Note: the PDK is modified. The flow below ran on ASAP7 with modified .lib files, in which the cells' delays, pin capacitances and power were randomly rescaled. The results are therefore not those of the original ASAP7. The other PDK files (.lef, .gds, wire RC) are unchanged.

--- src/rtl/pipe_pkg.sv ---
// Shared pipeline definitions for the decode-side register scoreboard.
//   - REG_ADDR_W: width of an architectural register index.
//   - FWD_*: forwarding select encoding returned to decode.
//   - DEF_*_AGE: default ready/retire ages of an in-flight write.
//   - AGE_EX3/AGE_MEM/AGE_WB: age of a producer while it sits in each
//     forwarding stage (age 0 = EX1, 1 = EX2, 2 = EX3, 3 = MEM, 4 = WB).
package pipe_pkg;

  localparam int REG_ADDR_W = 5;

  localparam logic [1:0] FWD_RF  = 2'd0;
  localparam logic [1:0] FWD_EX3 = 2'd1;
  localparam logic [1:0] FWD_MEM = 2'd2;
  localparam logic [1:0] FWD_WB  = 2'd3;

  localparam int DEF_ALU_READY_AGE  = 2;
  localparam int DEF_LOAD_READY_AGE = 4;
  localparam int DEF_RETIRE_AGE     = 5;

  localparam int AGE_EX3 = 2;
  localparam int AGE_MEM = 3;
  localparam int AGE_WB  = 4;

endpackage

--- src/rtl/reg_scoreboard_if.sv ---
// Decode <-> scoreboard bundle.
//   master: decode side (drives issue/query fields, reads stall/selects).
//   slave : scoreboard side.
// Handshake: the issue fields are meaningful only while issue_valid=1. An
// instruction with issue_regwrite=1 is accepted on the rising edge where
// issue_valid=1, stall=0, flush=0 and issue_dst!=0; while stall=1 decode
// must hold the same instruction. stall and fwd_sel_* are combinational
// answers to the q_* fields presented in the same cycle.
// stall_cycles is only live when SCOREBOARD_STATS_EN is defined.
interface reg_scoreboard_if;
  import pipe_pkg::*;

  logic                  issue_valid;
  logic                  issue_regwrite;
  logic                  issue_is_load;
  logic [REG_ADDR_W-1:0] issue_dst;
  logic                  flush;
  logic [REG_ADDR_W-1:0] q_rs;
  logic [REG_ADDR_W-1:0] q_rt;
  logic                  q_use_rs;
  logic                  q_use_rt;
  logic                  stall;
  logic [1:0]            fwd_sel_rs;
  logic [1:0]            fwd_sel_rt;
  logic [31:0]           stall_cycles;

  modport master (
    output issue_valid, issue_regwrite, issue_is_load, issue_dst, flush,
    output q_rs, q_rt, q_use_rs, q_use_rt,
    input  stall, fwd_sel_rs, fwd_sel_rt, stall_cycles
  );

  modport slave (
    input  issue_valid, issue_regwrite, issue_is_load, issue_dst, flush,
    input  q_rs, q_rt, q_use_rs, q_use_rt,
    output stall, fwd_sel_rs, fwd_sel_rt, stall_cycles
  );

endinterface

--- src/rtl/scoreboard_entry.sv ---
// One tracked register: busy flag, pipeline age and producer kind.
// Ports:
//   Clk, Reset    : clock, synchronous active-high reset
//   alloc         : a new producer for this register is accepted this cycle
//   alloc_is_load : that producer is a load
//   busy          : a write to this register is still in flight
//   ready         : in flight and the value can already be forwarded
//   fwd           : forwarding stage holding the value (FWD_RF when not ready)
module scoreboard_entry
  import pipe_pkg::*;
#(
  parameter int AGE_W          = 3,
  parameter int ALU_READY_AGE  = DEF_ALU_READY_AGE,
  parameter int LOAD_READY_AGE = DEF_LOAD_READY_AGE,
  parameter int RETIRE_AGE     = DEF_RETIRE_AGE
) (
  input  logic       Clk,
  input  logic       Reset,
  input  logic       alloc,
  input  logic       alloc_is_load,
  output logic       busy,
  output logic       ready,
  output logic [1:0] fwd
);

  localparam logic [AGE_W-1:0] ALU_AGE_C  = AGE_W'(ALU_READY_AGE);
  localparam logic [AGE_W-1:0] LOAD_AGE_C = AGE_W'(LOAD_READY_AGE);
  localparam logic [AGE_W-1:0] RETIRE_C   = AGE_W'(RETIRE_AGE);
  localparam logic [AGE_W-1:0] EX3_C      = AGE_W'(AGE_EX3);
  localparam logic [AGE_W-1:0] MEM_C      = AGE_W'(AGE_MEM);
  localparam logic [AGE_W-1:0] WB_C       = AGE_W'(AGE_WB);

  logic             busy_q;
  logic             load_q;
  logic [AGE_W-1:0] age_q;
  logic [AGE_W-1:0] age_inc;

  assign age_inc = age_q + AGE_W'(1);

  // A new allocation beats both aging and retirement of the old producer:
  // the newest write is the one decode must wait for.
  always_ff @(posedge Clk) begin
    if (Reset) begin
      busy_q <= 1'b0;
      load_q <= 1'b0;
      age_q  <= '0;
    end else if (alloc) begin
      busy_q <= 1'b1;
      load_q <= alloc_is_load;
      age_q  <= '0;
    end else if (busy_q) begin
      if (age_inc == RETIRE_C) begin
        busy_q <= 1'b0;
        load_q <= 1'b0;
        age_q  <= '0;
      end else begin
        age_q <= age_inc;
      end
    end
  end

  assign busy  = busy_q;
  assign ready = busy_q && (load_q ? (age_q >= LOAD_AGE_C) : (age_q >= ALU_AGE_C));

  always_comb begin
    fwd = FWD_RF;
    if (ready) begin
      if (age_q == EX3_C)      fwd = FWD_EX3;
      else if (age_q == MEM_C) fwd = FWD_MEM;
      else if (age_q == WB_C)  fwd = FWD_WB;
    end
  end

endmodule

--- src/rtl/reg_scoreboard.sv ---
// Register-hazard scoreboard for decode. Tracks every in-flight register
// write by its age in the EX1->EX2->EX3->MEM->WB chain and answers, for the
// two source operands of the decode instruction, whether decode must stall
// and which downstream stage can forward the value.
// Ports:
//   Clk   : clock, rising edge
//   Reset : synchronous, active-high; drops all in-flight entries
//   sb    : reg_scoreboard_if.slave (issue, flush, query, stall, fwd selects,
//           stall_cycles)
// Optional: define SCOREBOARD_STATS_EN to count cycles in which a valid
// decode instruction was stalled (saturating); otherwise stall_cycles = 0.
module reg_scoreboard
  import pipe_pkg::*;
#(
  parameter int NUM_REGS       = 32,
  parameter int AGE_W          = 3,
  parameter int ALU_READY_AGE  = DEF_ALU_READY_AGE,
  parameter int LOAD_READY_AGE = DEF_LOAD_READY_AGE,
  parameter int RETIRE_AGE     = DEF_RETIRE_AGE
) (
  input logic             Clk,
  input logic             Reset,
  reg_scoreboard_if.slave sb
);

  // Ages must never wrap or an old producer would look freshly issued.
  if (RETIRE_AGE >= (1 << AGE_W)) begin : g_age_check
    $error("RETIRE_AGE must fit in AGE_W bits");
  end

  logic [NUM_REGS-1:0] busy_v;
  logic [NUM_REGS-1:0] ready_v;
  logic [1:0]          fwd_v [NUM_REGS];
  logic                stall_rs;
  logic                stall_rt;
  logic                stall_w;
  logic                accept;

  // Register 0 is hardwired and never produces a hazard.
  assign busy_v[0]  = 1'b0;
  assign ready_v[0] = 1'b0;
  assign fwd_v[0]   = FWD_RF;

  for (genvar i = 1; i < NUM_REGS; i++) begin : g_entry
    scoreboard_entry #(
      .AGE_W          (AGE_W),
      .ALU_READY_AGE  (ALU_READY_AGE),
      .LOAD_READY_AGE (LOAD_READY_AGE),
      .RETIRE_AGE     (RETIRE_AGE)
    ) u_entry (
      .Clk           (Clk),
      .Reset         (Reset),
      .alloc         (accept && (sb.issue_dst == REG_ADDR_W'(i))),
      .alloc_is_load (sb.issue_is_load),
      .busy          (busy_v[i]),
      .ready         (ready_v[i]),
      .fwd           (fwd_v[i])
    );
  end

  // Queries look only at registered entry state, so the instruction being
  // issued this cycle never hazards against itself.
  assign stall_rs = sb.q_use_rs && busy_v[sb.q_rs] && !ready_v[sb.q_rs];
  assign stall_rt = sb.q_use_rt && busy_v[sb.q_rt] && !ready_v[sb.q_rt];
  assign stall_w  = stall_rs || stall_rt;

  assign sb.stall      = stall_w;
  assign sb.fwd_sel_rs = sb.q_use_rs ? fwd_v[sb.q_rs] : FWD_RF;
  assign sb.fwd_sel_rt = sb.q_use_rt ? fwd_v[sb.q_rt] : FWD_RF;

  assign accept = sb.issue_valid && sb.issue_regwrite && !stall_w && !sb.flush &&
                  (sb.issue_dst != '0);

`ifdef SCOREBOARD_STATS_EN
  logic [31:0] stall_cnt_q;

  always_ff @(posedge Clk) begin
    if (Reset) begin
      stall_cnt_q <= '0;
    end else if (stall_w && sb.issue_valid && (stall_cnt_q != 32'hFFFF_FFFF)) begin
      stall_cnt_q <= stall_cnt_q + 32'd1;
    end
  end

  assign sb.stall_cycles = stall_cnt_q;
`else
  assign sb.stall_cycles = '0;
`endif

endmodule

--- src/flat_wrapper.sv ---
// flat-port wrapper written by rule: the top's interface ports become plain ports
module reg_scoreboard_flat import pipe_pkg::*;
#(
  parameter int NUM_REGS       = 32,
  parameter int AGE_W          = 3,
  parameter int ALU_READY_AGE  = DEF_ALU_READY_AGE,
  parameter int LOAD_READY_AGE = DEF_LOAD_READY_AGE,
  parameter int RETIRE_AGE     = DEF_RETIRE_AGE
)
  (Clk, Reset, sb_issue_valid, sb_issue_regwrite, sb_issue_is_load, sb_issue_dst, sb_flush, sb_q_rs, sb_q_rt, sb_q_use_rs, sb_q_use_rt, sb_stall, sb_fwd_sel_rs, sb_fwd_sel_rt, sb_stall_cycles);
  reg_scoreboard_if sb_i ();
  input logic Clk;
  input logic Reset;
  input wire logic [$bits(sb_i.issue_valid)-1:0] sb_issue_valid;
  input wire logic [$bits(sb_i.issue_regwrite)-1:0] sb_issue_regwrite;
  input wire logic [$bits(sb_i.issue_is_load)-1:0] sb_issue_is_load;
  input wire logic [$bits(sb_i.issue_dst)-1:0] sb_issue_dst;
  input wire logic [$bits(sb_i.flush)-1:0] sb_flush;
  input wire logic [$bits(sb_i.q_rs)-1:0] sb_q_rs;
  input wire logic [$bits(sb_i.q_rt)-1:0] sb_q_rt;
  input wire logic [$bits(sb_i.q_use_rs)-1:0] sb_q_use_rs;
  input wire logic [$bits(sb_i.q_use_rt)-1:0] sb_q_use_rt;
  output wire logic [$bits(sb_i.stall)-1:0] sb_stall;
  output wire logic [$bits(sb_i.fwd_sel_rs)-1:0] sb_fwd_sel_rs;
  output wire logic [$bits(sb_i.fwd_sel_rt)-1:0] sb_fwd_sel_rt;
  output wire logic [$bits(sb_i.stall_cycles)-1:0] sb_stall_cycles;
  assign sb_i.issue_valid = sb_issue_valid;
  assign sb_i.issue_regwrite = sb_issue_regwrite;
  assign sb_i.issue_is_load = sb_issue_is_load;
  assign sb_i.issue_dst = sb_issue_dst;
  assign sb_i.flush = sb_flush;
  assign sb_i.q_rs = sb_q_rs;
  assign sb_i.q_rt = sb_q_rt;
  assign sb_i.q_use_rs = sb_q_use_rs;
  assign sb_i.q_use_rt = sb_q_use_rt;
  assign sb_stall = sb_i.stall;
  assign sb_fwd_sel_rs = sb_i.fwd_sel_rs;
  assign sb_fwd_sel_rt = sb_i.fwd_sel_rt;
  assign sb_stall_cycles = sb_i.stall_cycles;
  reg_scoreboard #(.NUM_REGS(NUM_REGS), .AGE_W(AGE_W), .ALU_READY_AGE(ALU_READY_AGE), .LOAD_READY_AGE(LOAD_READY_AGE), .RETIRE_AGE(RETIRE_AGE)) u_core (.Clk(Clk), .Reset(Reset), .sb(sb_i));
endmodule
--- config.mk ---
export PLATFORM = asap7
export DESIGN_NAME = reg_scoreboard_flat
export DESIGN_NICKNAME = d
export VERILOG_FILES = /design/src/rtl/pipe_pkg.sv /design/src/rtl/reg_scoreboard_if.sv /design/src/rtl/scoreboard_entry.sv /design/src/rtl/reg_scoreboard.sv /design/src/flat_wrapper.sv
export SDC_FILE = /design/constraint.sdc
export NUM_CORES = 1
export LEC_CHECK = 0
export BC_NLDM_LIB_FILES = /design/modified/asap7sc7p5t_AO_RVT_FF_nldm_211120.lib /design/modified/asap7sc7p5t_INVBUF_RVT_FF_nldm_220122.lib /design/modified/asap7sc7p5t_OA_RVT_FF_nldm_211120.lib /design/modified/asap7sc7p5t_SIMPLE_RVT_FF_nldm_211120.lib /design/modified/asap7sc7p5t_SEQ_RVT_FF_nldm_220123.lib
export BUFFER_PORTS_ARGS = -buffer_cell BUFx4_ASAP7_75t_R
export CAP_MARGIN = 10
export CORE_ASPECT_RATIO = 0.75
export CORE_MARGIN = 1.2
export CORE_UTILIZATION = 40
export CORNER = BC
export DETAILED_ROUTE_END_ITERATION = 8
export GPL_TIMING_DRIVEN = 1
export SYNTH_ARGS = -nofsm -noshare
export SYNTH_HDL_FRONTEND = slang
export SYNTH_HIERARCHICAL = 1
export SYNTH_MINIMUM_KEEP_SIZE = 0
export SYNTH_SLANG_ARGS = --single-unit
--- constraint.sdc ---
# times in ps, capacitances in fF
create_clock -name Clk -period 520 [get_ports Clk]
set_input_delay 26 -clock Clk [delete_from_list [all_inputs] [get_ports Clk]]
set_output_delay 26 -clock Clk [all_outputs]
set_load 2 [all_outputs]
--- asap7_excerpts/config.mk ---
# Excerpt of asap7/config.mk
# The design's config.mk overrides what is set with ?=.
export DONT_USE_CELLS          = *x1p*_ASAP7* *xp*_ASAP7*
export DONT_USE_CELLS          += SDF* ICG*
export IO_PLACER_H             ?= M4
export IO_PLACER_V             ?= M5
export MIN_ROUTING_LAYER       ?= M2
export MIN_CLK_ROUTING_LAYER   ?= M4
export MAX_ROUTING_LAYER       ?= M7
--- asap7_excerpts/tech.lef ---
# Excerpt of asap7/lef/asap7_tech_1x_201209.lef
LAYER M1
  TYPE ROUTING ;
  DIRECTION VERTICAL ;
  PITCH 0.036 ;
  WIDTH 0.018 ;
END M1
LAYER M2
  TYPE ROUTING ;
  DIRECTION HORIZONTAL ;
  WIDTH 0.018 ;
  PITCH 0.045 0.036 ;
END M2
LAYER M3
  TYPE ROUTING ;
  DIRECTION VERTICAL ;
  PITCH 0.036 ;
  WIDTH 0.018 ;
END M3
LAYER M4
  TYPE ROUTING ;
  DIRECTION HORIZONTAL ;
  PITCH 0.048 ;
  WIDTH 0.024 ;
END M4
LAYER M5
  TYPE ROUTING ;
  DIRECTION VERTICAL ;
  PITCH 0.048 ;
  WIDTH 0.024 ;
END M5
LAYER M6
  TYPE ROUTING ;
  DIRECTION HORIZONTAL ;
  PITCH 0.064 ;
  WIDTH 0.032 ;
END M6
LAYER M7
  TYPE ROUTING ;
  DIRECTION VERTICAL ;
  PITCH 0.064 ;
  WIDTH 0.032 ;
  TYPE ROUTING ;
  DIRECTION VERTICAL ;
END M7
# Excerpt of asap7/lef/asap7sc7p5t_28_R_1x_220121a.lef
SITE asap7sc7p5t
  CLASS CORE ;
  SIZE 0.054 BY 0.270 ;
END asap7sc7p5t
--- asap7_excerpts/setRC.tcl ---
# Excerpt of asap7/setRC.tcl
# Resistance in kohm and capacitance in fF, per um of wire. Final timing uses extracted values instead.
set_layer_rc -layer M2 -resistance 4.62311E-02 -capacitance 1.84542E-01
set_layer_rc -layer M3 -resistance 3.63251E-02 -capacitance 1.53955E-01
set_layer_rc -layer M4 -resistance 2.03083E-02 -capacitance 1.89434E-01
set_layer_rc -layer M5 -resistance 1.93005E-02 -capacitance 1.71593E-01
set_layer_rc -layer M6 -resistance 1.18619E-02 -capacitance 1.76146E-01
set_layer_rc -layer M7 -resistance 1.25311E-02 -capacitance 1.47030E-01
set_wire_rc -signal -resistance 3.23151E-02 -capacitance 1.73323E-01
set_wire_rc -clock -resistance 5.13971E-02 -capacitance 1.44549E-01
--- asap7_excerpts/modified/cells.lib ---
/* Modified .lib (not the original ASAP7 values) */
/* Excerpt of the modified library that the flow read. Cells: for some kinds of gate, the type with
   the most total area after synthesis (run 1). It also covers part of the worst setup path after
   layout (run 1). Delay tables are given for some arcs of that path, cut to the rows and columns
   near its slews and loads. Where several tables fit an arc's edges, the slowest sets its delay;
   tables that set no delay on this path are left out. Further tables are examples, with their first
   few index points only. Units and nominal conditions, the same in each file, are given once.
   Everything else is left out. */
/* /design/modified/asap7sc7p5t_AO_RVT_FF_nldm_211120.lib (modified) */
library (asap7sc7p5t_AO_RVT_FF_nldm_211120) {
  delay_model : table_lookup;
  capacitive_load_unit (1,ff);
  leakage_power_unit : "1pW";
  time_unit : "1ps";
  voltage_unit : "1V";
  nom_voltage : 0.77;
  lu_table_template (delay_template_7x7_x1) {
    variable_1 : input_net_transition;
    variable_2 : total_output_net_capacitance;
  }
  power_lut_template (power_template_7x7_x1) {
    variable_1 : input_transition_time;
    variable_2 : total_output_net_capacitance;
  }
  cell (AO21x1_ASAP7_75t_R) {
    area : 0.08748;
    leakage_power () {
      value : 59.0509;
    }
    pin (Y) {
      direction : output;
      function : "(A1 * A2) + (B)";
      internal_power () {
        related_pin : "B";
        when : "(!A1 * !A2)";
        rise_power (power_template_7x7_x1) {
          index_1 ("5, 10");
          index_2 ("0.72, 1.44");
          values ( \
            "0.254109, 0.266063", \
            "0.241907, 0.251744" \
          );
        }
      }
    }
    pin (A1) {
      direction : input;
      capacitance : 0.80601;
      rise_capacitance : 0.80601;
      fall_capacitance : 0.795076;
    }
    pin (A2) {
      direction : input;
      capacitance : 0.824425;
      rise_capacitance : 0.824425;
      fall_capacitance : 0.824201;
    }
    pin (B) {
      direction : input;
      capacitance : 0.824802;
      rise_capacitance : 0.814863;
      fall_capacitance : 0.824802;
    }
  }
  cell (AO32x1_ASAP7_75t_R) {
    area : 0.11664;
    pin (Y) {
      direction : output;
      function : "(A1 * A2 * A3) + (B1 * B2)";
      timing () {
        related_pin : "B2";
        timing_sense : positive_unate;
        timing_type : combinational;
        when : "(A1 * A2 * !A3 * B1)";
        cell_fall (delay_template_7x7_x1) {
          index_1 ("20, 40");
          index_2 ("1.44, 2.88");
          values ( \
            "48.6697, 55.8556", \
            "58.8729, 66.3107" \
          );
        }
      }
    }
    pin (A1) {
      direction : input;
      capacitance : 0.722713;
      rise_capacitance : 0.716343;
      fall_capacitance : 0.722713;
    }
    pin (A2) {
      direction : input;
      capacitance : 0.610658;
      rise_capacitance : 0.610658;
      fall_capacitance : 0.606304;
    }
    pin (A3) {
      direction : input;
      capacitance : 0.672682;
      rise_capacitance : 0.672682;
      fall_capacitance : 0.667982;
    }
    pin (B1) {
      direction : input;
      capacitance : 0.631682;
      rise_capacitance : 0.630707;
      fall_capacitance : 0.631682;
    }
    pin (B2) {
      direction : input;
      capacitance : 0.576016;
      rise_capacitance : 0.576016;
      fall_capacitance : 0.569341;
    }
  }
}
/* /design/modified/asap7sc7p5t_INVBUF_RVT_FF_nldm_220122.lib (modified) */
library (asap7sc7p5t_INVBUF_RVT_FF_nldm_211120) {
  lu_table_template (delay_template_7x7_x1) {
    variable_1 : input_net_transition;
    variable_2 : total_output_net_capacitance;
  }
  cell (BUFx2_ASAP7_75t_R) {
    area : 0.0729;
    leakage_power () {
      value : 62.6246;
    }
    pin (Y) {
      direction : output;
      function : "A";
    }
    pin (A) {
      direction : input;
      capacitance : 0.623205;
      rise_capacitance : 0.623205;
      fall_capacitance : 0.622842;
    }
  }
  cell (BUFx3_ASAP7_75t_R) {
    area : 0.08748;
    pin (Y) {
      direction : output;
      function : "A";
      timing () {
        related_pin : "A";
        timing_sense : positive_unate;
        timing_type : combinational;
        cell_fall (delay_template_7x7_x1) {
          index_1 ("5, 10, 20");
          index_2 ("11.52, 23.04");
          values ( \
            "25.9858, 37.0587", \
            "27.9502, 39.0399", \
            "31.7302, 42.811" \
          );
        }
      }
    }
    pin (A) {
      direction : input;
      capacitance : 0.748994;
      rise_capacitance : 0.748835;
      fall_capacitance : 0.748994;
    }
  }
  cell (INVx1_ASAP7_75t_R) {
    area : 0.04374;
    leakage_power () {
      value : 18.2651;
    }
    pin (Y) {
      direction : output;
      function : "!A";
      timing () {
        related_pin : "A";
        timing_sense : negative_unate;
        timing_type : combinational;
        cell_rise (delay_template_7x7_x1) {
          index_1 ("10, 20");
          index_2 ("0.72, 1.44, 2.88, 5.76");
          values ( \
            "10.118, 13.4218, 19.2599, 30.8873", \
            "13.2901, 17.6785, 24.5937, 36.2272" \
          );
        }
      }
    }
    pin (A) {
      direction : input;
      capacitance : 0.847808;
      rise_capacitance : 0.847761;
      fall_capacitance : 0.847808;
    }
  }
}
/* /design/modified/asap7sc7p5t_OA_RVT_FF_nldm_211120.lib (modified) */
library (asap7sc7p5t_OA_RVT_FF_nldm_211120) {
  lu_table_template (delay_template_7x7_x1) {
    variable_1 : input_net_transition;
    variable_2 : total_output_net_capacitance;
  }
  cell (OA21x2_ASAP7_75t_R) {
    area : 0.10206;
    leakage_power () {
      value : 106.554;
    }
    pin (Y) {
      direction : output;
      function : "(A1 * B) + (A2 * B)";
      timing () {
        related_pin : "A1";
        timing_sense : positive_unate;
        timing_type : combinational;
        cell_rise (delay_template_7x7_x1) {
          index_1 ("5, 10");
          index_2 ("1.44, 2.88, 5.76");
          values ( \
            "16.2535, 18.8833, 23.3879", \
            "17.7722, 20.4027, 24.9038" \
          );
        }
      }
    }
    pin (A1) {
      direction : input;
      capacitance : 0.587439;
      rise_capacitance : 0.579614;
      fall_capacitance : 0.587439;
    }
    pin (A2) {
      direction : input;
      capacitance : 0.616065;
      rise_capacitance : 0.616065;
      fall_capacitance : 0.616;
    }
    pin (B) {
      direction : input;
      capacitance : 0.604505;
      rise_capacitance : 0.604505;
      fall_capacitance : 0.597789;
    }
  }
}
/* /design/modified/asap7sc7p5t_SIMPLE_RVT_FF_nldm_211120.lib (modified) */
library (asap7sc7p5t_SIMPLE_RVT_FF_nldm_250407) {
  lu_table_template (delay_template_7x7) {
    variable_1 : input_net_transition;
    variable_2 : total_output_net_capacitance;
  }
  power_lut_template (power_template_7x7) {
    variable_1 : input_transition_time;
    variable_2 : total_output_net_capacitance;
  }
  cell (AND2x2_ASAP7_75t_R) {
    area : 0.08748;
    cell_leakage_power : 49.3503;
    leakage_power () {
      value : 49.3503;
    }
    pin (Y) {
      direction : output;
      function : "(A * B)";
      internal_power () {
        related_pin : "B";
        rise_power (power_template_7x7) {
          index_1 ("5, 10");
          index_2 ("1.44, 2.88");
          values ( \
            "1.14917, 1.18755", \
            "1.1318, 1.16534" \
          );
        }
      }
    }
    pin (A) {
      direction : input;
      capacitance : 0.52594;
      rise_capacitance : 0.52594;
      fall_capacitance : 0.515439;
    }
    pin (B) {
      direction : input;
      capacitance : 0.53662;
      rise_capacitance : 0.535809;
      fall_capacitance : 0.53662;
    }
  }
  cell (AND4x2_ASAP7_75t_R) {
    area : 0.11664;
    pin (Y) {
      direction : output;
      function : "(A * B * C * D)";
      timing () {
        related_pin : "B";
        timing_sense : positive_unate;
        timing_type : combinational;
        cell_fall (delay_template_7x7) {
          index_1 ("5, 10, 20, 40");
          index_2 ("1.44, 2.88");
          values ( \
            "16.0832, 18.7723", \
            "18.2757, 20.9685", \
            "22.232, 24.9428", \
            "27.8751, 30.7384" \
          );
        }
      }
    }
    pin (A) {
      direction : input;
      capacitance : 0.610869;
      rise_capacitance : 0.609864;
      fall_capacitance : 0.610869;
    }
    pin (B) {
      direction : input;
      capacitance : 0.570687;
      rise_capacitance : 0.570687;
      fall_capacitance : 0.560526;
    }
    pin (C) {
      direction : input;
      capacitance : 0.568571;
      rise_capacitance : 0.568571;
      fall_capacitance : 0.558081;
    }
    pin (D) {
      direction : input;
      capacitance : 0.585061;
      rise_capacitance : 0.585061;
      fall_capacitance : 0.57369;
    }
  }
  cell (NAND2x1_ASAP7_75t_R) {
    area : 0.08748;
    cell_leakage_power : 70.1019;
    leakage_power () {
      value : 70.1019;
    }
    pin (Y) {
      direction : output;
      function : "(!A) + (!B)";
      timing () {
        related_pin : "B";
        timing_sense : negative_unate;
        timing_type : combinational;
        cell_fall (delay_template_7x7) {
          index_1 ("10, 20, 40");
          index_2 ("0.72, 1.44, 2.88");
          values ( \
            "9.81907, 12.714, 17.4849", \
            "11.8918, 15.7347, 21.8416", \
            "14.2419, 19.3991, 27.477" \
          );
        }
      }
    }
    pin (A) {
      direction : input;
      capacitance : 1.0574;
      rise_capacitance : 1.0574;
      fall_capacitance : 1.0244;
    }
    pin (B) {
      direction : input;
      capacitance : 1.05894;
      rise_capacitance : 1.05736;
      fall_capacitance : 1.05894;
    }
  }
  cell (NOR2x1_ASAP7_75t_R) {
    area : 0.08748;
    cell_leakage_power : 52.2951;
    leakage_power () {
      value : 52.2951;
    }
    pin (Y) {
      direction : output;
      function : "(!A * !B)";
      timing () {
        related_pin : "A";
        timing_sense : negative_unate;
        timing_type : combinational;
        cell_rise (delay_template_7x7) {
          index_1 ("5, 10, 20");
          index_2 ("0.72, 1.44");
          values ( \
            "11.2577, 14.392", \
            "13.2798, 16.5141", \
            "15.8849, 19.7412" \
          );
        }
      }
    }
    pin (A) {
      direction : input;
      capacitance : 1.15481;
      rise_capacitance : 1.11592;
      fall_capacitance : 1.15481;
    }
    pin (B) {
      direction : input;
      capacitance : 1.17044;
      rise_capacitance : 1.17044;
      fall_capacitance : 1.16836;
    }
  }
  cell (OR3x1_ASAP7_75t_R) {
    area : 0.08748;
    cell_leakage_power : 49.5086;
    leakage_power () {
      value : 49.5086;
    }
    pin (Y) {
      direction : output;
      function : "(A) + (B) + (C)";
      timing () {
        related_pin : "B";
        timing_sense : positive_unate;
        timing_type : combinational;
        cell_fall (delay_template_7x7) {
          index_1 ("20, 40");
          index_2 ("0.72, 1.44");
          values ( \
            "32.3637, 36.0439", \
            "37.422, 41.2233" \
          );
        }
      }
    }
    pin (A) {
      direction : input;
      capacitance : 0.751749;
      rise_capacitance : 0.751749;
      fall_capacitance : 0.750337;
    }
    pin (B) {
      direction : input;
      capacitance : 0.705165;
      rise_capacitance : 0.691679;
      fall_capacitance : 0.705165;
    }
    pin (C) {
      direction : input;
      capacitance : 0.743208;
      rise_capacitance : 0.728137;
      fall_capacitance : 0.743208;
    }
  }
  cell (TIELOx1_ASAP7_75t_R) {
    area : 0.04374;
    cell_leakage_power : 1.40981;
    leakage_power () {
      value : 1.40981;
    }
    pin (L) {
      direction : output;
      function : "0";
    }
  }
  cell (XOR2x2_ASAP7_75t_R) {
    area : 0.16038;
    cell_leakage_power : 107.25;
    leakage_power () {
      value : 107.25;
    }
    pin (Y) {
      direction : output;
      function : "(A * !B) + (!A * B)";
      timing () {
        related_pin : "A";
        timing_sense : non_unate;
        timing_type : combinational;
        cell_rise (delay_template_7x7) {
          index_1 ("5, 10");
          index_2 ("1.44, 2.88, 5.76");
          values ( \
            "30.2775, 33.666, 39.4344", \
            "32.2007, 35.5947, 41.3619" \
          );
        }
      }
    }
    pin (A) {
      direction : input;
      capacitance : 1.17507;
      rise_capacitance : 1.08409;
      fall_capacitance : 1.17507;
    }
    pin (B) {
      direction : input;
      capacitance : 1.27645;
      rise_capacitance : 1.27645;
      fall_capacitance : 1.26874;
    }
  }
}
/* /design/modified/asap7sc7p5t_SEQ_RVT_FF_nldm_220123.lib (modified) */
library (asap7sc7p5t_SEQ_RVT_FF_nldm_220123) {
  lu_table_template (delay_template_7x7) {
    variable_1 : input_net_transition;
    variable_2 : total_output_net_capacitance;
  }
  power_lut_template (passive_power_template_7x1) {
    variable_1 : input_transition_time;
  }
  cell (DFFHQNx1_ASAP7_75t_R) {
    area : 0.2916;
    leakage_power () {
      value : 103.982;
    }
    pin (QN) {
      direction : output;
      function : "IQN";
      timing () {
        related_pin : "CLK";
        timing_sense : non_unate;
        timing_type : rising_edge;
        cell_rise (delay_template_7x7) {
          index_1 ("5, 10, 20");
          index_2 ("5.76, 11.52, 23.04");
          values ( \
            "53.7155, 70.3121, 101.935", \
            "55.3377, 71.9479, 103.559", \
            "58.0204, 74.6156, 106.236" \
          );
        }
      }
    }
    pin (CLK) {
      direction : input;
      capacitance : 0.480249;
      rise_capacitance : 0.476053;
      fall_capacitance : 0.480249;
      internal_power () {
        when : "(!D * !QN)";
        fall_power (passive_power_template_7x1) {
          index_1 ("5, 10");
          values ( \
            "1.10221, 1.09331" \
          );
        }
      }
    }
    pin (D) {
      direction : input;
      capacitance : 0.571642;
      rise_capacitance : 0.571642;
      fall_capacitance : 0.569716;
    }
    ff (IQN,IQNN) {
      clocked_on : "CLK";
      next_state : "!D";
    }
  }
}
The following results are with the modified .lib, not the original.
Word level (Yosys, flattened, before mapping)
Index checks and enable logic that the tools add are counted.
{"block": "word_totals", "reg_bits": 155, "input_bits": 23, "output_inout_bits": 37}
{"block": "op_classes", "addsub": 31, "order_cmp": 66, "n_eq_ne": 155, "mux": 388, "bitwise": 2, "reduce_logical": 200}
{"cell": "2-bit two-way mux", "count": 130}
{"cell": "1-bit two-way mux", "count": 221}
{"cell": "3-bit by 2-bit equality test with 1-bit output, second input constant", "count": 62}
{"cell": "3-bit equality test, second input constant", "count": 62}
{"cell": "2-bit nonzero test", "count": 62}
{"cell": "3-bit by 1-bit adder with 3-bit output, second input constant", "count": 31}
{"cell": "3-bit by 2-bit >= comparator with 1-bit output, second input constant", "count": 31}
{"cell": "3-bit >= comparator, second input constant", "count": 31}
{"cell": "3-bit two-way mux", "count": 31}
{"cell": "5-bit equality test, second input constant", "count": 16}
{"cell": "1-bit logical AND", "count": 70}
{"cell": "2-bit AND reduction", "count": 31}
{"cell": "2-bit OR reduction", "count": 31}
{"cell": "5-bit by 4-bit equality test with 1-bit output, second input constant", "count": 8}
{"cell": "1-bit binary-select mux with 5-bit select", "count": 4}
{"cell": "2-bit binary-select mux with 5-bit select", "count": 2}
{"cell": "5-bit by 3-bit equality test with 1-bit output, second input constant", "count": 4}
{"cell": "6-bit >= comparator, second input constant", "count": 2}
{"cell": "5-bit by 6-bit < comparator with 1-bit output, second input constant", "count": 2}
{"cell": "5-bit inverter with 6-bit output", "count": 2}
{"cell": "5-bit by 2-bit equality test with 1-bit output, second input constant", "count": 2}
{"cell": "5-bit by 1-bit equality test with 1-bit output, second input constant", "count": 1}
{"cell": "5-bit nonzero test", "count": 1}
{"cell": "1-bit logical NOT", "count": 4}
{"cell": "1-bit logical OR", "count": 1}

Logic depth before layout (Yosys ltp)
Gate-level depths: netlist (run 1).
{"block": "logic_depth", "ltp_word": 15, "mapped_depth": 15, "ltp_nobuf": 13}

Hierarchy
The synthesis (run 1) kept the hierarchy.
{"module": "scoreboard_entry", "instances": 31, "cells_each": 39, "area_each_um2": 4.447, "seq_area_each_um2": 1.458}
{"module": "reg_scoreboard", "instances": 1, "cells_each": 501, "area_each_um2": 43.682, "seq_area_each_um2": 0.000}

Worst setup path before layout (run 1)
No wires, ideal clock.
{"block": "synth_path", "path_type": "register -> register", "startpoint": "register u_core.g_entry[5].u_entry.age_q[2]", "endpoint": "register u_core.g_entry[16].u_entry.load_q", "setup_ps": 12.2, "t_arrival_ps": 437.3, "slack_ps": 70.4, "path_stages_with_launch": 15, "synth_period_minus_slack_ps": 449.6, "path_cell_list": "DFFHQNx1 > INVx1 > AO21x1 > AND2x2 > INVx1 > AND4x1 > OR5x1 > NAND3x1 > AO31x2 > AND4x2 > BUFx3 > AND5x1 > OR3x1 > INVx1 > AO32x1"}
{"block": "synth_via", "elab_chain_cells": 15, "word_cells_on_any_way": 22}
{"item": "start, declared", "line_no": "scoreboard_entry.sv:35", "source": "logic [AGE_W-1:0] age_q;"}
{"item": "start signal, assigned", "line_no": "scoreboard_entry.sv:57", "source": "age_q <= age_inc;"}
{"item": "3-bit by 2-bit >= comparator with 1-bit output or 3-bit >= comparator (tied branches)", "line_no": "scoreboard_entry.sv:63", "source": "assign ready = busy_q && (load_q ? (age_q >= LOAD_AGE_C) : (age_q >= ALU_AGE_C));"}
{"item": "1-bit two-way mux *", "line_no": "scoreboard_entry.sv:63"}
{"item": "1-bit logical AND *", "line_no": "scoreboard_entry.sv:63"}
{"item": "net u_core.ready_v[5]", "line_no": "reg_scoreboard.sv:32", "source": "logic [NUM_REGS-1:0] ready_v;"}
{"item": "1-bit binary-select mux with 5-bit select, on equally long branches", "line_no": "reg_scoreboard.sv:63, reg_scoreboard.sv:64"}
{"item": "1-bit two-way mux, on equally long branches", "line_no": "reg_scoreboard.sv:63, reg_scoreboard.sv:64"}
{"item": "1-bit logical NOT, on equally long branches", "line_no": "reg_scoreboard.sv:63, reg_scoreboard.sv:64"}
{"item": "1-bit logical AND, on equally long branches", "line_no": "reg_scoreboard.sv:63, reg_scoreboard.sv:64"}
{"item": "1-bit logical OR *", "line_no": "reg_scoreboard.sv:65", "source": "assign stall_w = stall_rs || stall_rt;"}
{"item": "1-bit logical NOT *", "line_no": "reg_scoreboard.sv:71", "source": "assign accept = sb.issue_valid && sb.issue_regwrite && !stall_w && !sb.flush &&"}
{"item": "1-bit logical AND * (3 in a row)", "line_no": "reg_scoreboard.sv:71"}
{"item": "1-bit logical AND *", "line_no": "reg_scoreboard.sv:53", "source": ".alloc (accept && (sb.issue_dst == REG_ADDR_W'(i))),"}
{"item": "2-bit nonzero test (no source line)"}
{"item": "2-bit AND reduction (no source line)"}
{"item": "end signal, assigned", "line_no": "scoreboard_entry.sv:49", "source": "load_q <= alloc_is_load;"}
{"item": "end, declared", "line_no": "scoreboard_entry.sv:34", "source": "logic load_q;"}
The timed path passes the listed nets; every way through them passes the cells marked *. The select of a mux whose other input is x is not followed.
A chain may end at the register's enable or synchronous reset.

Worst setup path after layout (run 1)
{"block": "layout_path", "startpoint": "register u_core.g_entry[28].u_entry.busy_q", "endpoint": "output port sb_stall"}
{"block": "layout_via", "elab_chain_cells": 6, "word_cells_on_any_way": 16}
{"item": "start, declared", "line_no": "scoreboard_entry.sv:33", "source": "logic busy_q;"}
{"item": "start signal, assigned", "line_no": "scoreboard_entry.sv:44", "source": "busy_q <= 1'b0;"}
{"item": "start signal, assigned", "line_no": "scoreboard_entry.sv:48", "source": "busy_q <= 1'b1;"}
{"item": "start signal, assigned", "line_no": "scoreboard_entry.sv:53", "source": "busy_q <= 1'b0;"}
{"item": "1-bit logical AND *", "line_no": "scoreboard_entry.sv:63"}
{"item": "net u_core.ready_v[28]", "line_no": "reg_scoreboard.sv:32"}
{"item": "1-bit binary-select mux with 5-bit select, on equally long branches", "line_no": "reg_scoreboard.sv:63, reg_scoreboard.sv:64"}
{"item": "1-bit two-way mux, on equally long branches", "line_no": "reg_scoreboard.sv:63, reg_scoreboard.sv:64"}
{"item": "1-bit logical NOT, on equally long branches", "line_no": "reg_scoreboard.sv:63, reg_scoreboard.sv:64"}
{"item": "1-bit logical AND, on equally long branches", "line_no": "reg_scoreboard.sv:63, reg_scoreboard.sv:64"}
{"item": "1-bit logical OR *", "line_no": "reg_scoreboard.sv:65"}
{"item": "end, declared", "line_no": "flat_wrapper.sv:23", "source": "output wire logic [$bits(sb_i.stall)-1:0] sb_stall;"}
Marked as above.

The excerpt's cells in the synthesized netlist (run 1)
{"cell": "DFFHQNx1", "count": 155, "area_um2": 45.198}
{"cell": "AO21x1", "count": 160, "area_um2": 13.997}
{"cell": "AND2x2", "count": 143, "area_um2": 12.510}
{"cell": "INVx1", "count": 237, "area_um2": 10.366}
{"cell": "OR3x1", "count": 114, "area_um2": 9.973}
{"cell": "OA21x2", "count": 75, "area_um2": 7.654}
{"cell": "NAND2x1", "count": 87, "area_um2": 7.611}
{"cell": "BUFx2", "count": 95, "area_um2": 6.926}
{"cell": "XOR2x2", "count": 31, "area_um2": 4.972}
{"cell": "AO32x1", "count": 33, "area_um2": 3.849}
{"cell": "NOR2x1", "count": 44, "area_um2": 3.849}
{"cell": "BUFx3", "count": 4, "area_um2": 0.350}
{"cell": "AND4x2", "count": 1, "area_um2": 0.117}
{"cell": "TIELOx1", "count": 1, "area_um2": 0.044}
{"cell": "other types (19)", "count": 530, "area_um2": 54.121}
{"cell": "total", "count": 1710, "area_um2": 181.536}

Cell delays on the worst setup path of the routed design (run 1)
Extracted parasitics: loads include the wires, and delays are computed at the effective capacitance, not at the whole load.
{"block": "layout_path_start", "path_type": "register -> output", "launch_clock_arrival_ps": 77.1}
{"cell": "DFFHQNx1", "pins": "CLK to QN", "edges": "rise to rise", "wire_delay_in_ps": 0.0, "input_transition_ps": 12.9, "fanout": 7, "load_cap_fF": 6.82, "cell_delay_ps": 58.8, "out_arrival_ps": 135.9}
{"cell": "INVx1", "pins": "A to Y", "edges": "rise to fall", "wire_delay_in_ps": 0.5, "input_transition_ps": 51.3, "fanout": 6, "load_cap_fF": 5.80, "cell_delay_ps": 45.2, "out_arrival_ps": 181.6}
{"cell": "AND2x2", "pins": "A to Y", "edges": "fall to fall", "wire_delay_in_ps": 0.3, "input_transition_ps": 60.0, "fanout": 2, "load_cap_fF": 1.64, "cell_delay_ps": 37.0, "out_arrival_ps": 218.8}
{"cell": "INVx1", "pins": "A to Y", "edges": "fall to rise", "wire_delay_in_ps": 0.1, "input_transition_ps": 12.0, "fanout": 2, "load_cap_fF": 2.33, "cell_delay_ps": 17.8, "out_arrival_ps": 236.8}
{"cell": "NAND2x1", "pins": "B to Y", "edges": "rise to fall", "wire_delay_in_ps": 0.5, "input_transition_ps": 26.1, "fanout": 1, "load_cap_fF": 0.80, "cell_delay_ps": 13.1, "out_arrival_ps": 250.3}
{"cell": "AO32x1", "pins": "B2 to Y", "edges": "fall to fall", "wire_delay_in_ps": 0.1, "input_transition_ps": 20.9, "fanout": 1, "load_cap_fF": 1.80, "cell_delay_ps": 50.8, "out_arrival_ps": 301.2}
{"cell": "OR3x1", "pins": "B to Y", "edges": "fall to fall", "wire_delay_in_ps": 0.3, "input_transition_ps": 25.3, "fanout": 1, "load_cap_fF": 1.34, "cell_delay_ps": 36.8, "out_arrival_ps": 338.4}
{"cell": "AO21x1", "pins": "A1 to Y", "edges": "fall to fall", "wire_delay_in_ps": 0.2, "input_transition_ps": 17.3, "fanout": 1, "load_cap_fF": 0.74, "cell_delay_ps": 31.1, "out_arrival_ps": 369.7}
{"cell": "AND4x2", "pins": "B to Y", "edges": "fall to fall", "wire_delay_in_ps": 0.1, "input_transition_ps": 12.8, "fanout": 2, "load_cap_fF": 1.64, "cell_delay_ps": 19.7, "out_arrival_ps": 389.5}
{"cell": "BUFx3", "pins": "A to Y", "edges": "fall to fall", "wire_delay_in_ps": 0.1, "input_transition_ps": 9.4, "fanout": 20, "load_cap_fF": 20.06, "cell_delay_ps": 33.8, "out_arrival_ps": 423.4}
{"cell": "NAND2x1", "pins": "B to Y", "edges": "fall to rise", "wire_delay_in_ps": 2.9, "input_transition_ps": 49.1, "fanout": 1, "load_cap_fF": 0.72, "cell_delay_ps": 22.8, "out_arrival_ps": 449.0}
{"cell": "BUFx4", "pins": "A to Y", "edges": "rise to rise", "wire_delay_in_ps": 0.1, "input_transition_ps": 24.7, "fanout": 1, "load_cap_fF": 2.34, "cell_delay_ps": 28.4, "out_arrival_ps": 477.5}
{"block": "layout_path_end", "t_arrival_ps": 477.8, "required_time_ps": 494.0, "slack_ps": 16.2}

The following results are with the modified .lib, not the original.
==> impl_metrics.py, run 1 <==
metrics = {
    "run_status": {
        "status": "completed",
    },
    "synthesis": {
        "async_reset_ff_share_pct": 0,
        "synthesis.area_um2": 181.5,
        "synth_cells": 1710,
        "synth_seq_cells": 155,
        "synth_comb_area_leader": "simple AND/OR/NAND/NOR gates",
        "synth_simple_gate_area_share_pct": 35.48,
        "yosysWarningCount": 64,
        "synth_fa_ha_area_share_pct": 0,
        "synth_seq_area_share_pct": 24.90,
        "avgSynthCellArea_um2": 0.1062,
        "synth_cell_types": 33,
        "ys.flop_type": "DFFHQNx1",
        "synth_compound_area_share_pct": 21.70,
        "synth_xor_area_share_pct": 2.739,
    },
    "die": {
        "dieWidth_um": 27.00,
        "io-pin-count": 60,
        "core_area_um2": 443.5,
        "start_util_pct": 40.93,
        "die_area_um2": 562.9,
        "num_rows": 67,
        "dieHeight_um": 20.85,
    },
    "power_and_ir_drop": {
        "combPwrFrac_pct": 9.0,
        "intPower_mw": 1.143,
        "p_per_area_nw_per_um2": 7583,
        "p_leak_nw": 92.41,
        "power_mw": 1.421,
        "pwr-share-seq_pct": 48.1,
        "vdd_drop_max_v": 0.003442,
        "power.net_switching_uw": 278.3,
        "clockPowerShare_pct": 42.9,
        "power.share.switching_pct": 19.58,
    },
    "final_layout": {
        "regArea_um2": 45.20,
        "nNetsFinal": 1712,
        "final_cells": 1835,
        "final_core_util_pct": 42.27,
        "multi_input_area_um2": 108.8,
        "stdcell_area_um2": 187.5,
        "drive_gt1_share_pct": 31.10,
        "area_delta_synth_final_pct": 3.261,
        "final_common_cell": "INVx1",
        "diodes": 0,
        "fillCellCount": 2235,
        "final_cell_mix": "INVx1, AO21x1, DFFHQNx1",
    },
    "min_path": {
        "hp-start": "sb_issue_dst[4]",
        "worstHoldPathCells": 3,
        "hp-class": "in -> reg",
    },
    "detailed_routing": {
        "wire_per_inst_um": 2.350,
        "drt_iter0_markers": 517,
        "wl_mm": 4.313,
        "vias": 14650,
        "vias_per_cell": 7.984,
        "m3_length_mm": 1.831,
        "m4_wirelength_um": 429,
        "postRouteAntennaNets": 0,
        "drc": 0,
        "dr.pass1.iters": 4,
        "drt-m2-wl_mm": 1.968,
    },
    "sta": {
        "whs_ps": 31.51,
        "fmax_mhz": 1985,
        "fin_crit_ps": 503.8,
        "skew_ps": 8.593,
        "final.period_utilization_pct": 96.88,
        "worst_slack_ps": 16.21,
        "slew_headroom_pct": 8.191,
        "rsz0062_at_grt": "false",
        "setup_tns_ps": 0,
        "tightestPinTransition_ps": 293.8,
        "hold_viol": 0,
        "maxSlewViolCount": 0,
        "setup_viol": 0,
    },
    "clock_tree": {
        "holdBufCountCts": 0,
        "cts_buffer_depth": 2,
        "tritoncts": "done",
        "clk_latency_ps": 79,
        "clock-root-buffer": "BUFx8",
        "cts_sinks": 155,
        "htreeDepth": 4,
        "postCtsSetupRepairBufs": 0,
        "cts_resized": 0,
        "path_clk_slew_ps": 13,
        "cts_made_buffers": 17,
    },
    "critical_path": {
        "startpoint": "u_core/g_entry[28].u_entry/busy",
        "worstPathArrival_ps": 478,
        "worst-path-max-fanout": 20,
        "start_kind": "flop",
        "rrSetupSlack_ps": 21,
        "cp_data_required_time_ps": 494,
        "critPathKind": "reg -> out",
        "cp-end-kind": "output pin",
        "rr_worst_depth": 14,
        "r2r-start": "u_core/g_entry[14].u_entry/age_q[2]",
    },
    "placed_design": {
        "dpl-instance-area_um2": 180.5,
        "dp.cells": 1804,
        "port_buffers": 27,
        "dp_slack_ps": 32.04,
        "gp_congestion": 0.6003,
        "hpwl_mm": 3.167,
    },
    "global_route": {
        "overflow": 0,
        "grt_usage_pct": 8.955,
        "grt_pass1_vias": 12306,
        "grt_pass1_wl_mm": 6.478,
        "grt_start_max_net_pins": 82,
    },
    "flow_run": {
        "maxCapViolCount": 0,
    },
}
## area by class of cell
| cell class | count | share of cell area, % |
|---|---|---|
| Multi-Input combinational cell | 1122 | 58.03 |
| Sequential cell | 155 | 24.11 |
| Inverter | 300 | 8.229 |
| Clock buffer | 24 | 3.453 |
| Timing Repair Buffer | 61 | 3.088 |
| Tap cell | 134 | 2.084 |
| Tie cell | 32 | 0.7467 |
| Clock inverter | 7 | 0.2567 |
## per-layer routing
layer | vias to the layer above | global-route usage, % | share of wire (%)
M7 | - | 0 | 0
M4 | 86 | 2.543 | 9.9
M1 | 5695 | - | -
M2 | 7850 | 24.24 | 46
M5 | 2 | 1.620 | 1.9
M3 | 1017 | 15.39 | 42
M6 | 0 | 0 | 0
## power by group through the flow
stage                     Sequential (mW)  Clock, mW  Combinational (mW)
after floorplan                     0.704          0              0.0992
after global placement              0.705          0               0.126
after detailed placement            0.705          0               0.125
after CTS                           0.683      0.618               0.126
after global routing                0.682      0.633               0.132
final                               0.683      0.610               0.128
## worst max-delay path, stage by stage (launching register included)
cell and delay, ps:
DFFHQNx1 59, INVx1 45, AND2x2 37, INVx1 18
NAND2x1 13, AO32x1 51, OR3x1 37, AO21x1 31
AND4x2 20, BUFx3 34, NAND2x1 23, BUFx4 28
## registers in the layout (all words and copies together) (netlist names)
name,cells
u_core/g_entry.u_entry/load_q,31
u_core/g_entry.u_entry/age_q,93
u_core/g_entry.u_entry/busy,31
## worst paths after layout
path                                    endpoint
max                                     sb_stall
min            u_core/g_entry[29].u_entry/load_q
max reg2reg     u_core/g_entry[8].u_entry/load_q
min reg2reg  u_core/g_entry[11].u_entry/age_q[0]
## logic make-up after synthesis
group,count (synthesis)
AOI/OAI and AO/OA,384
xor gates and xnor gates,31
buffers and inverters,432
DFF,155
other,1
and+or+nand+nor,707
## synth_stat cells, drive strengths merged (37+ instances only)
cell type | instances | area (µm²)
OA21 | 75 | 7.655
AO21 | 160 | 14.00
AND4 | 37 | 3.791
BUF | 132 | 12.09
OR4 | 70 | 7.144
AND3 | 133 | 11.63
NAND2 | 87 | 7.611
OA211 | 57 | 6.648
DFFHQN | 155 | 45.20
NOR2 | 45 | 3.995
AND2 | 143 | 12.51
INV | 300 | 15.43
OR3 | 145 | 13.14
(Power assumes the default switching activity.)
==> run 2: changes to the inputs <==
- GPL_TIMING_DRIVEN: 1 -> 0
- clock period: 520 -> 625 ps (I/O delays scaled with it)
The following results are with the modified .lib, not the original.
==> impl_metrics.py, run 2 (synthesis gave the netlist of run 1 again) <==
metrics = {
    "sta": {
        "maxSlewViolCount": 0,
        "fmax_mhz": 1948,
        "setup_tns_ps": 0,
        "skew_ps": 7.408,
        "rsz0062_at_grt": "false",
        "tightestPinTransition_ps": 300.1,
        "hold_viol": 0,
        "final.period_utilization_pct": 82.15,
        "slew_headroom_pct": 6.230,
        "setup_viol": 0,
        "fin_crit_ps": 513.5,
    },
    "detailed_routing": {
        "wire_per_inst_um": 2.225,
        "m3_length_mm": 1.863,
        "top_layer_used": "M5",
        "vias": 14527,
        "drc": 0,
        "drt-m2-wl_mm": 1.927,
        "drt_iter0_markers": 547,
        "wl_mm": 4.295,
        "postRouteAntennaNets": 0,
        "vias_per_cell": 7.527,
        "dr.pass1.iters": 4,
        "m4_wirelength_um": 427,
    },
    "die": {
        "dieWidth_um": 27.00,
        "die_area_um2": 562.9,
        "num_rows": 67,
        "core_area_um2": 443.5,
        "dieHeight_um": 20.85,
        "io-pin-count": 60,
        "start_util_pct": 40.93,
    },
    "clock_tree": {
        "tritoncts": "done",
        "cts_sinks": 155,
        "cts_buffer_depth": 2,
        "clk_latency_ps": 80,
        "cts_resized": 0,
        "path_clk_slew_ps": 13,
        "postCtsSetupRepairBufs": 0,
        "clock-root-buffer": "BUFx8",
        "htreeDepth": 4,
        "cts_made_buffers": 17,
        "holdBufCountCts": 0,
    },
    "critical_path": {
        "reg2reg_to": "u_core/g_entry[13].u_entry/load_q",
        "r2r-start": "u_core/g_entry[4].u_entry/age_q[2]",
        "worstPathArrival_ps": 482,
        "rrSetupSlack_ps": 125,
        "critPathKind": "reg -> out",
        "cp-end-kind": "output pin",
        "critical_path_buf_inv_count": 4,
        "worst-path-max-fanout": 10,
        "crit_chain": "INVx1 > AO21x1 > AND2x2 > INVx1 > AND3x1 > OR5x1 > NAND3x1 > AO31x2 > AND4x2 > BUFx3 > NAND2x1 > BUFx4",
        "start_kind": "flop",
        "cp_data_required_time_ps": 594,
        "cpMaxStageDelayCell": "OR5x1",
        "crit_family": "simple AND/OR/NAND/NOR gates",
        "cp_common_cell": "INVx1",
        "cpPeakStageDelay_ps": 53,
        "rr_worst_depth": 14,
    },
    "flow_run": {
        "maxCapViolCount": 0,
    },
    "global_route": {
        "grt_usage_pct": 9.134,
        "grt_pass1_vias": 12695,
        "grt_pass1_wl_mm": 6.617,
        "grt_start_max_net_pins": 94,
        "overflow": 0,
    },
    "run_status": {
        "status": "completed",
    },
    "power_and_ir_drop": {
        "vdd_drop_max_v": 0.003083,
        "power.net_switching_uw": 230.5,
        "clockPowerShare_pct": 41.7,
        "pwr-share-seq_pct": 48.6,
        "p_per_area_nw_per_um2": 5968,
        "power.share.switching_pct": 19.71,
        "p_leak_nw": 102.1,
        "power_mw": 1.169,
        "combPwrFrac_pct": 9.7,
        "intPower_uw": 938.4,
    },
    "min_path": {
        "worstHoldPathCells": 3,
        "hp-class": "in -> reg",
        "hp-start": "sb_issue_dst[4]",
        "min_to": "u_core/g_entry[17].u_entry/load_q",
    },
    "final_layout": {
        "area_delta_synth_final_pct": 7.903,
        "largest_reg_flops": 93,
        "final_cell_mix": "INVx1, AO21x1, DFFHQNx1",
        "fillCellCount": 2361,
        "drive_gt1_share_pct": 34.74,
        "top_register": "u_core/g_entry.u_entry/age_q",
        "diodes": 0,
        "nNetsFinal": 1807,
        "final_common_cell": "INVx1",
    },
    "placed_design": {
        "gp_congestion": 0.6064,
        "port_buffers": 24,
        "hpwl_mm": 3.277,
    },
}
run 2: worst min-delay path: stages:
cell    delay [ps]
BUFx4           23
AND5x1          28
AO32x1          34
run 2: worst max path at each step:
| stage | startpoint | to | slack, ps | cells past startpoint |
|---|---|---|---|---|
| after detailed placement | u_core/g_entry[4].u_entry/age_q[2] | u_core/g_entry[8].u_entry/load_q | 126 | 14 |
| final | u_core/g_entry[4].u_entry/age_q[2] | sb_stall | 112 | 12 |
| after global placement | u_core/g_entry[6].u_entry/age_q[2] | u_core/g_entry[8].u_entry/load_q | 125 | 14 |
| after floorplan | u_core/g_entry[5].u_entry/age_q[2] | u_core/g_entry[16].u_entry/load_q | 175 | 14 |
| after global routing | u_core/g_entry[4].u_entry/age_q[2] | sb_stall | 99 | 12 |
| after CTS | u_core/g_entry[6].u_entry/age_q[2] | sb_stall | 112 | 12 |
run 2: cell type report:
type	count	area, µm²	share of cell area [%]
Clock inverter	9	0.6124	0.3126
Buffer	132	12.09	6.170
Tap cell	134	3.907	1.995
Timing Repair Buffer	24	2.449	1.250
Inverter	300	15.43	7.875
Sequential cell	155	45.20	23.07
Tie cell	32	1.400	0.7146
Clock buffer	22	6.022	3.074
Multi-Input combinational cell	1122	108.8	55.53
run 2: through the flow:
stage          hold WS (ps)  cells  utilization, %  setup slack [ps]  area, µm²
2_1_floorplan         45.24   1741               -             175.4      182.9
3_3_place_gp          78.32   1899           42.67             125.5      189.2
3_5_place_dp          78.10   1899           42.67             126.2      189.2
4_1_cts               24.15   1930           44.17             112.2      195.9
5_1_grt               25.25   1930           44.17             99.44      195.9
6_report              27.23   1930           44.17             111.5      195.9
run 2: power by group through the flow:
stage	clock (mW)	combinational, mW	sequential (mW)
6_report	0.487	0.114	0.568
5_1_grt	0.508	0.118	0.567
4_1_cts	0.493	0.112	0.568
3_5_place_dp	0	0.112	0.586
3_3_place_gp	0	0.112	0.586
2_1_floorplan	0	0.0826	0.586
run 2: per-layer routing:
layer | up-vias | global-route usage [%]
M7 | - | 0
M6 | 0 | 0
M5 | 0 | 1.491
M4 | 85 | 3.705
M3 | 774 | 15.88
M2 | 7783 | 23.66
M1 | 5885 | -
==> run 3: changes to the inputs <==
- clock period: 625 -> 460 ps (I/O delays scaled with it)
The following results are with the modified .lib, not the original.
==> impl_metrics.py, run 3 (synthesis gave the netlist of run 1 again) <==
metrics = {
    "critical_path": {
        "critPathKind": "reg -> reg",
        "crit_chain": "INVx4 > AO21x1 > AND2x2 > INVx2 > AND3x1 > OR5x1 > NAND3x1 > AO31x2 > AND4x2 > BUFx6f > AND5x2 > OR3x1 > INVx1 > AO32x1",
        "critical_path_buf_inv_count": 4,
        "crit_family": "simple AND/OR/NAND/NOR gates",
        "cp-end-kind": "flop",
        "cpPeakStageDelay_ps": 53,
        "start_kind": "flop",
        "worst-path-max-fanout": 7,
        "cp_data_required_time_ps": 533,
        "worstPathArrival_ps": 547,
        "cpMaxStageDelayCell": "OR5x1",
    },
    "final_layout": {
        "largest_reg_flops": 93,
        "nNetsFinal": 1859,
        "final_common_cell": "INVx1",
        "regArea_um2": 45.45,
        "top_register": "u_core/g_entry.u_entry/age_q",
        "stdcell_area_um2": 205.3,
        "final_cell_mix": "INVx1, AO21x1, AND2x2",
        "final_core_util_pct": 46.29,
        "multi_input_area_um2": 111.7,
        "area_delta_synth_final_pct": 13.09,
        "diodes": 0,
        "drive_gt1_share_pct": 42.64,
        "fillCellCount": 2364,
    },
    "power_and_ir_drop": {
        "p_per_area_nw_per_um2": 7792,
        "pwr-share-seq_pct": 48.2,
        "power.share.switching_pct": 19.93,
        "power.net_switching_uw": 318.8,
        "intPower_mw": 1.281,
        "p_leak_nw": 110.4,
        "combPwrFrac_pct": 10.3,
        "clockPowerShare_pct": 41.4,
        "vdd_drop_max_v": 0.004198,
    },
    "clock_tree": {
        "clock-root-buffer": "BUFx8",
        "clk_latency_ps": 80,
        "cts_buffer_depth": 2,
        "tritoncts": "done",
        "path_clk_slew_ps": 13,
        "cts_made_buffers": 17,
        "cts_sinks": 155,
        "htreeDepth": 4,
    },
    "global_route": {
        "grt_usage_pct": 9.238,
        "grt_pass1_vias": 12831,
        "overflow": 0,
        "grt_start_max_net_pins": 94,
        "grt_pass1_wl_mm": 6.695,
    },
    "detailed_routing": {
        "postRouteAntennaNets": 0,
        "drc": 0,
        "dr.pass1.iters": 4,
        "wire_per_inst_um": 2.224,
        "vias_per_cell": 7.562,
        "vias": 14987,
        "wl_mm": 4.407,
        "drt_iter0_markers": 484,
    },
    "sta": {
        "maxSlewViolCount": 0,
        "whs_ps": 15.85,
        "worst_slack_ps": -14.25,
        "skew_ps": 7.392,
        "hold_viol": 0,
        "fin_crit_ps": 474.2,
        "slew_headroom_pct": 13.68,
        "final.period_utilization_pct": 103.1,
        "setup_viol": 40,
        "fmax_mhz": 2109,
        "rsz0062_at_grt": "true",
        "tightestPinTransition_ps": 276.2,
    },
    "placed_design": {
        "port_buffers": 24,
        "dp_slack_ps": -38.77,
        "dpl-instance-area_um2": 189.2,
        "gp_congestion": 0.6064,
        "hpwl_mm": 3.277,
    },
    "die": {
        "io-pin-count": 60,
        "die_area_um2": 562.9,
        "core_area_um2": 443.5,
        "num_rows": 67,
        "dieWidth_um": 27.00,
        "start_util_pct": 40.93,
        "dieHeight_um": 20.85,
    },
    "flow_run": {
        "maxCapViolCount": 0,
    },
    "run_status": {
        "status": "complete, but fails checks",
        "failed_checks": "negative setup slack",
    },
    "min_path": {
        "hp-class": "in -> reg",
    },
}
-- run 3: changes by cell type in the layout (fill, tap and decap cells not counted), sizes merged --
cell,change
BUF,+52
-- run 3: timing repair --
item,4_1_cts,5_1_grt
setup buffers,18,31
pin swaps,15,31
setup endpoints to repair,152,131
resized for setup,100,52
cloned,2,3
hold buffers,0,0
-- run 3: final cells by class --
| class | instances | share of cell area (%) |
|---|---|---|
| multi-input cells | 1122 | 54.39 |
| flip-flops and latches | 155 | 22.14 |
| inverters | 300 | 8.025 |
| plain buffers | 130 | 5.909 |
| repair buffers | 78 | 3.728 |
| clock buffers | 22 | 2.933 |
| well taps | 134 | 1.903 |
| tie cells | 32 | 0.6818 |
| clock inverters | 9 | 0.2983 |
-- run 3: metal layers --
| metal | share of wire [%] | wire, µm | vias to the layer above | global-route usage (%) |
|---|---|---|---|---|
| M5 | 1.8 | 79 | 0 | 1.441 |
| M1 | - | - | 5989 | - |
| M6 | 0 | 0 | 0 | 0 |
| M3 | 44 | 1940 | 860 | 16.24 |
| M7 | 0 | 0 | - | 0 |
| M2 | 44 | 1942 | 8056 | 24.02 |
| M4 | 10 | 444 | 82 | 3.494 |
-- run 3: worst register-to-register path, delay by kind of cell, from the launching register on --
kind	cells	stage delay, ps
buf+inv	4	65
flops	1	50
compound gates	3	97
simple gates	7	256
-- run 3: path summary, 6_finish.rpt --
| check | start | endpoint | slack [ps] | cells after the start |
|---|---|---|---|---|
| min | sb_issue_dst[4] | u_core/g_entry[17].u_entry/load_q | 16 | 3 |
| max reg2reg | u_core/g_entry[4].u_entry/age_q[1] | u_core/g_entry[8].u_entry/load_q | -14 | 14 |
| max | u_core/g_entry[4].u_entry/age_q[1] | u_core/g_entry[8].u_entry/load_q | -14 | 14 |
| min reg2reg | u_core/g_entry[7].u_entry/age_q[0] | u_core/g_entry[7].u_entry/age_q[0] | 79 | 2 |
-- run 3: power groups by stage --
| stage | Sequential [mW] | Combinational (mW) | Clock [mW] |
|---|---|---|---|
| floorplan | 0.796 | 0.112 | 0 |
| global placement | 0.796 | 0.152 | 0 |
| detailed placement | 0.796 | 0.152 | 0 |
| CTS | 0.771 | 0.157 | 0.670 |
| global route | 0.770 | 0.170 | 0.690 |
| finish | 0.771 | 0.165 | 0.663 |
-- run 3: stage by stage --
stage	instances	setup TNS (ps)	power (mW)
2_1_floorplan	1741	0	0.9083
3_3_place_gp	1899	-2092	0.9480
3_5_place_dp	1899	-1972	0.9482
4_1_cts	1950	-113.9	1.599
5_1_grt	1982	-899.7	1.630
6_report	1982	-279.8	1.600
